===== src/rtl/matrix_scan_driver_pkg.sv =====
// rtl/matrix_scan_driver_pkg.sv - shared geometry, scan states and row-slice helper for the LED matrix driver
package matrix_pkg;

    localparam int ROWS    = 8;
    localparam int COLS    = 8;
    localparam int FRAME_W = 64;

    typedef enum logic {
        BLANK = 1'b0,
        SHOW  = 1'b1
    } scan_state_e;

    // Row r of a frame word occupies bits [8r+7:8r]; column c is bit 8r+c.
    function automatic logic [COLS-1:0] row_slice(input logic [FRAME_W-1:0] frame,
                                                  input logic [2:0]         row);
        return frame[{row, 3'b000} +: COLS];
    endfunction

endpackage


===== src/rtl/matrix_scan_driver_if.sv =====
// rtl/matrix_scan_driver_if.sv - frame load and LED drive bundle (brightness present with MATRIX_BRIGHTNESS_EN)
interface matrix_scan_driver_if;
    import matrix_pkg::*;

    logic [FRAME_W-1:0] data;
    logic               load;
`ifdef MATRIX_BRIGHTNESS_EN
    logic [3:0]         brightness;
`endif
    logic [ROWS-1:0]    LEDrow;
    logic [COLS-1:0]    LEDcol;
    logic               frame_start;

`ifdef MATRIX_BRIGHTNESS_EN
    modport master (output data, load, brightness, input LEDrow, LEDcol, frame_start);
    modport slave  (input data, load, brightness, output LEDrow, LEDcol, frame_start);
`else
    modport master (output data, load, input LEDrow, LEDcol, frame_start);
    modport slave  (input data, load, output LEDrow, LEDcol, frame_start);
`endif

endinterface


===== src/rtl/matrix_scan_driver_row_dwell_timer.sv =====
// rtl/matrix_scan_driver_row_dwell_timer.sv - phase cycle counter with terminal-count done pulse
module row_dwell_timer #(
    parameter int W = 3
) (
    input  logic         clk,
    input  logic         rst,
    input  logic         en,
    input  logic [W-1:0] load_val,   // terminal count (phase length - 1)
    output logic [W-1:0] cnt,
    output logic         done
);

    logic [W-1:0] cnt_q;
    logic [W-1:0] cnt_d;

    assign cnt  = cnt_q;
    assign done = en && (cnt_q == load_val);

    // Count up while enabled; wrap to zero on the terminal cycle so the next phase starts at 0.
    always_comb begin
        cnt_d = cnt_q;
        if (en) begin
            cnt_d = done ? '0 : cnt_q + 1'b1;
        end
    end

    // Counter register.
    always_ff @(posedge clk) begin
        if (rst) begin
            cnt_q <= '0;
        end else begin
            cnt_q <= cnt_d;
        end
    end

endmodule


===== src/rtl/matrix_scan_driver.sv =====
// rtl/matrix_scan_driver.sv - double-buffered 8x8 row scan driver; MATRIX_BRIGHTNESS_EN adds per-frame dimming
module matrix_scan_driver
    import matrix_pkg::*;
#(
    parameter int ROW_DWELL    = 1350,
    parameter int BLANK_CYCLES = 16
) (
    input  logic                 clk,
    input  logic                 pReset,
    matrix_scan_driver_if.slave  bus
);

    localparam int CNT_MAX = (ROW_DWELL > BLANK_CYCLES) ? ROW_DWELL : BLANK_CYCLES;
    localparam int CNT_W   = $clog2(CNT_MAX);

    scan_state_e        state_q, state_d;
    logic [2:0]         row_q, row_d;
    logic [FRAME_W-1:0] active_q, active_d;
    logic [FRAME_W-1:0] pending_q, pending_d;
    logic               pending_valid_q, pending_valid_d;
    logic [ROWS-1:0]    led_row_q, led_row_d;
    logic [COLS-1:0]    led_col_q, led_col_d;
    logic               frame_start_q, frame_start_d;
`ifdef MATRIX_BRIGHTNESS_EN
    logic [3:0]         bright_q, bright_d;
    logic [31:0]        on_cycles;
`endif

    logic [CNT_W-1:0]   cnt;
    logic               done;
    logic [CNT_W-1:0]   phase_last;
    logic               boundary;

    assign phase_last = (state_q == BLANK) ? CNT_W'(BLANK_CYCLES - 1) : CNT_W'(ROW_DWELL - 1);

    // One counter serves both phases; its terminal value follows the current state.
    row_dwell_timer #(
        .W (CNT_W)
    ) u_timer (
        .clk      (clk),
        .rst      (pReset),
        .en       (1'b1),
        .load_val (phase_last),
        .cnt      (cnt),
        .done     (done)
    );

    // First BLANK cycle of row 0 is the only point where the displayed frame may change.
    assign boundary = (state_q == BLANK) && (row_q == 3'd0) && (cnt == '0);

    // Next-state, buffer management and registered-output values.
    always_comb begin
        state_d         = state_q;
        row_d           = row_q;
        active_d        = active_q;
        pending_d       = pending_q;
        pending_valid_d = pending_valid_q;
        led_row_d       = '0;
        led_col_d       = '0;
        frame_start_d   = boundary;
`ifdef MATRIX_BRIGHTNESS_EN
        bright_d        = bright_q;
        on_cycles       = ((32'(bright_q) + 32'd1) * 32'(ROW_DWELL)) >> 4;
`endif

        case (state_q)
            BLANK: begin
                if (done) begin
                    state_d = SHOW;
                end
            end
            SHOW: begin
                led_row_d = ROWS'(1) << row_q;
                led_col_d = row_slice(active_q, row_q);
`ifdef MATRIX_BRIGHTNESS_EN
                if (32'(cnt) >= on_cycles) begin
                    led_col_d = '0;
                end
`endif
                if (done) begin
                    state_d = BLANK;
                    row_d   = row_q + 3'd1;
                end
            end
            default: begin
                state_d = BLANK;
            end
        endcase

        // Swap consumes the pending contents held before this cycle.
        if (boundary) begin
            if (pending_valid_q) begin
                active_d        = pending_q;
                pending_valid_d = 1'b0;
            end
`ifdef MATRIX_BRIGHTNESS_EN
            bright_d = bus.brightness;
`endif
        end

        // A load in the swap cycle lands for the following frame.
        if (bus.load) begin
            pending_d       = bus.data;
            pending_valid_d = 1'b1;
        end
    end

    // State, buffers and output registers; reset blanks the display and restarts the scan.
    always_ff @(posedge clk) begin
        if (pReset) begin
            state_q         <= BLANK;
            row_q           <= 3'd0;
            active_q        <= '0;
            pending_q       <= '0;
            pending_valid_q <= 1'b0;
            led_row_q       <= '0;
            led_col_q       <= '0;
            frame_start_q   <= 1'b0;
`ifdef MATRIX_BRIGHTNESS_EN
            bright_q        <= 4'd0;
`endif
        end else begin
            state_q         <= state_d;
            row_q           <= row_d;
            active_q        <= active_d;
            pending_q       <= pending_d;
            pending_valid_q <= pending_valid_d;
            led_row_q       <= led_row_d;
            led_col_q       <= led_col_d;
            frame_start_q   <= frame_start_d;
`ifdef MATRIX_BRIGHTNESS_EN
            bright_q        <= bright_d;
`endif
        end
    end

    assign bus.LEDrow      = led_row_q;
    assign bus.LEDcol      = led_col_q;
    assign bus.frame_start = frame_start_q;

endmodule

===== src/flat_wrapper.sv =====
// flat-port wrapper written by rule: the top's interface ports become plain ports
module matrix_scan_driver_flat import matrix_pkg::*;
#(
    parameter int ROW_DWELL    = 1350,
    parameter int BLANK_CYCLES = 16
)
  (clk, pReset, bus_data, bus_load, bus_LEDrow, bus_LEDcol, bus_frame_start);
  matrix_scan_driver_if bus_i ();
  input  logic clk;
  input  logic pReset;
  input wire logic [$bits(bus_i.data)-1:0] bus_data;
  input wire logic [$bits(bus_i.load)-1:0] bus_load;
  output wire logic [$bits(bus_i.LEDrow)-1:0] bus_LEDrow;
  output wire logic [$bits(bus_i.LEDcol)-1:0] bus_LEDcol;
  output wire logic [$bits(bus_i.frame_start)-1:0] bus_frame_start;
  assign bus_i.data = bus_data;
  assign bus_i.load = bus_load;
  assign bus_LEDrow = bus_i.LEDrow;
  assign bus_LEDcol = bus_i.LEDcol;
  assign bus_frame_start = bus_i.frame_start;
  matrix_scan_driver #(.ROW_DWELL(ROW_DWELL), .BLANK_CYCLES(BLANK_CYCLES)) u_core (.clk(clk), .pReset(pReset), .bus(bus_i));
endmodule

===== config.mk =====
export PLATFORM = ihp-sg13g2
export DESIGN_NAME = matrix_scan_driver_flat
export DESIGN_NICKNAME = d
export VERILOG_FILES = /design/src/rtl/matrix_scan_driver_pkg.sv /design/src/rtl/matrix_scan_driver_if.sv /design/src/rtl/matrix_scan_driver_row_dwell_timer.sv /design/src/rtl/matrix_scan_driver.sv /design/src/flat_wrapper.sv
export SDC_FILE = /design/constraint.sdc
export NUM_CORES = 1
export LEC_CHECK = 0
export BUFFER_PORTS_ARGS = -buffer_cell sg13g2_buf_4
export CAP_MARGIN = 30
export CORE_ASPECT_RATIO = 0.6
export CORE_MARGIN = 20
export CORE_UTILIZATION = 45
export DETAILED_ROUTE_END_ITERATION = 16
export PLACE_DENSITY = 0.69
export SYNTH_ARGS = -nofsm -noshare
export SYNTH_HDL_FRONTEND = slang
export SYNTH_SLANG_ARGS = --single-unit

===== constraint.sdc =====
create_clock -name clk -period 3.6 [get_ports clk]
set_input_delay 0.72 -clock clk [delete_from_list [all_inputs] [get_ports clk]]
set_output_delay 0.72 -clock clk [all_outputs]
set_load 0.02 [all_outputs]

==> run summary <==
• **number of top-level pins** 84
• **Crit path arrival time** 2230 ps
• **DRC violations left** 0
• **Post-CTS Hold Buffers** 0
• **achievable clock frequency** 0.501 GHz
• **area added between synthesis and finish** 24.7%
• **unrepaired setup endpoints after global routing** no
• **Synthesis Warnings** 1
• **global-route wire length before repair** 41.9 mm
• **TritonCTS clock tree** done
• **fraction of the cycle the final worst path needs** 55.5%
• **Sink Count** 161
• **compound-gate portion of the synthesized area** 13.7%
• **ratio of cells with drive above 1 in the final layout** 12.7%
• **tightest slew margin relative to the limit** 84.7%
• **total routed wire length on the Metal2 layer** 13.4 mm
• **type of the worst setup path** reg -> reg
• **launch point of the worst path** u_core.u_timer.cnt[6]$_SDFF_PP0_
• **max-cap viol count** 0
• **post-route antenna net violation count** 0
• **xor and xnor fraction of the mapped netlist area** 1.04%
• **prevailing post-synth register cell** dfrbpq_1
• **fillers** 1606
• **floorplan die height** 177 µm
• **combinational family with the most area after synthesis** simple AND/OR/NAND/NOR gates
• **measured slew at the worst slew-check pin** 383 ps
• **number of tapcells** 0
• **wire length after detailed routing** 26.6 mm
• **power density of the placed cells** 267 nW/µm²
• **delay contributed by the slowest stage of the critical path** 330 ps
• **worst-path fanout max** 8
• **Rows** 35
• **via count of the first global-routing pass** 6315
• **total length of routed Metal4 wires** 310 µm
• **Die Span X** 268 µm
• **max-fanout violation count** 1
• **length of the first detailed-routing pass in iterations** 4
• **antenna violations before repair** 0
• **root buffer cell** buf_8
• **area of the multi-input gates** 4960 µm²
• **clock latency on the worst-skew pair** 370 ps
• **run status** complete, but fails checks
• **post-CTS setup buffers** 0
• **final-layout setup total negative slack** 0 ps
• **sequential cell area** 7890 µm²
• **final slew viol count** 0
• **leading cell type by number of instances after synthesis** dfrbpq_1
• **endpoint class of the critical path** register
• **global route total overflow** 0
• **# nets final** 1126
• **vias after detailed routing** 5857
• **most frequent cells after synthesis** 161 x dfrbpq_1, 141 x a21oi_1, 77 x nand2_1
• **starting density of the core** 46.5%
• **Syn Std Cell Area** 14000 µm²
• **most repeated library cell on the critical path** buf_1
• **share of synthesized area occupied by flip-flops and latches** 56.3%
• **proportion of netlist area held by the largest area contributor** 56.3%
• **worst-case vdd ir drop** 6690 µV
• **pin count of the biggest net entering global routing** 17
• **Startpoint Class** register
• **slowest stage cell on the critical path** nor4_1
• **final setup violating endpoints** 0
• **post-synthesis mux area share** 4.36%
• **detail-routed via count per cell** 5.54
• **core region area** 30100 µm²
• **routed length per instance** 25.1 µm
• **H-tree lvl count** 5
• **Netlist cell types** 26
• **flip-flop and latch count after synthesis** 161
• **clk_skew** 6.65 ps
• **static leakage** 892 nW
• **count of antenna diodes in the layout** 0
• **number of hold violations in the final report** 0
• **gp weighted congestion** 0.493
• **all-layer global routing usage** 7.52%
• **Hold/Removal Path Class** reg -> reg
• **Worst EP required** 3840 ps
• **Post-Synthesis Mean Instance Area** 18.8 µm²
• **Port Buf Inserts** 83
• **worst slack at placement** 1510 ps
• **clock-pin transition on the worst setup and hold timing paths** 30 ps
• **total chip power** 4.66 mW
• **crit path cell chain** nor4_1 -> and4_2 -> buf_1 -> buf_1 -> buf_1 -> buf_1 -> nand3_1 -> a21oi_1
• **startpoint of the worst hold path** u_core.pending_q[32]$_SDFFE_PP0P_
• **violations in the final reports** fanout limit
• **Num CTS Buffers** 49
• **clk buf depth** 3
• **wire length on Metal3** 12.9 mm
• **floorplan die area** 47300 µm²
• **ranking of synthesized cells by area** dfrbpq_1 56%, a21oi_1 9.1%, nand2b_1 4.8%
• **cell count after synthesis** 745
• **most area-hungry cell type in the Yosys netlist** dfrbpq_1
• **Simple-Gate Fraction of Synth Area** 16.4%
• **launch point of the worst reg-to-reg path** u_core.u_timer.cnt[6]$_SDFF_PP0_
• **worst path setup slack after routing** 1600 ps
• **Period minus WS final** 2000 ps
• **HPWL after detailed placement** 20.4 mm
• **post-CTS sizing** 0
• **number of design-rule violations left by the first detailed-router iteration** 223
[worst max-delay path: cells and delay by family (launching register included)]
kind | cells | cell delay [ps]
buffers and inverters | 4 | 760
DFF | 1 | 220
and+or+nand+nor | 3 | 800
AOI/OAI and AO/OA | 1 | 90
[per-layer routing]
layer	track usage [%]	vias to the layer above	part of all wire, %
Metal1	-	3190	-
Metal2	17.1	2581	50
Metal4	0.0186	4	1.2
Metal3	13.3	82	48
Metal5	0	-	0.053
[path summary, 6_finish.rpt]
path	slack [ps]	endpoint	cells past startpoint
max	1600	u_core.active_q[20]$_SDFFE_PP0P_	8
min	300	u_core.pending_q[32]$_SDFFE_PP0P_	2
max reg2reg	1600	u_core.active_q[20]$_SDFFE_PP0P_	8
min reg2reg	300	u_core.pending_q[32]$_SDFFE_PP0P_	2
[through the flow]
stage	hold WS (ps)	cells	area [µm²]	utilization (%)
after floorplan	280	905	15200	-
after global routing	317	1058	17500	58.0
after global placement	293	1008	16000	53.0
final	303	1058	17500	58.0
after CTS	304	1058	17500	58.0
after detailed placement	294	1008	16000	53.0
[state kept, by name, indices dropped and copies added, names as in the netlist]
register	cells
u_core.pending_q	64
u_core.bus.LEDrow	8
u_core.u_timer.cnt	11
u_core.bus.frame_start	1
u_core.active_q	64
u_core.state_q	1
u_core.pending_valid_q	1
u_core.row_q	3
u_core.bus.LEDcol	8
[layout make-up]
class,instances,area share (%)
repair buffers,181,11.0
clock buffers,49,8.61
multi-input cells,502,28.4
tie cells,161,6.69
inverters,3,0.0935
clock inverters,1,0.0312
flip-flops and latches,161,45.2
[logic make-up after synthesis]
group | count (synthesis)
flip-flops | 161
buffers and inverters | 81
XOR/XNOR | 10
AND/OR/NAND/NOR | 265
multiplexers | 16
AO/OA/AOI/OAI | 211
other | 1
[power by group]
part | internal (mW) | switching [mW]
clock network | 1.32 | 0.592
logic | 0.0929 | 0.143
registers | 2.49 | 0.0261
[cell usage in the layout (no fill, tap or decap), types with 2 or more instances in the layout]
cell type / n
nor3_1: 7
a21oi_1: 141
or3_1: 4
nand2b_1: 74
nor2_1: 18
nand3_1: 69
and4_1: 2
o21ai_1: 69
nand2_1: 77
xor2_1: 5
buf_4: 83
inv_1: 4
tiehi: 161
buf_16: 16
dfrbpq_1: 161
mux4_1: 16
xnor2_1: 5
nor4_1: 3
nand4_1: 6
buf_1: 98
and2_1: 3
buf_8: 33
Power figures use the tool's default switching activity.
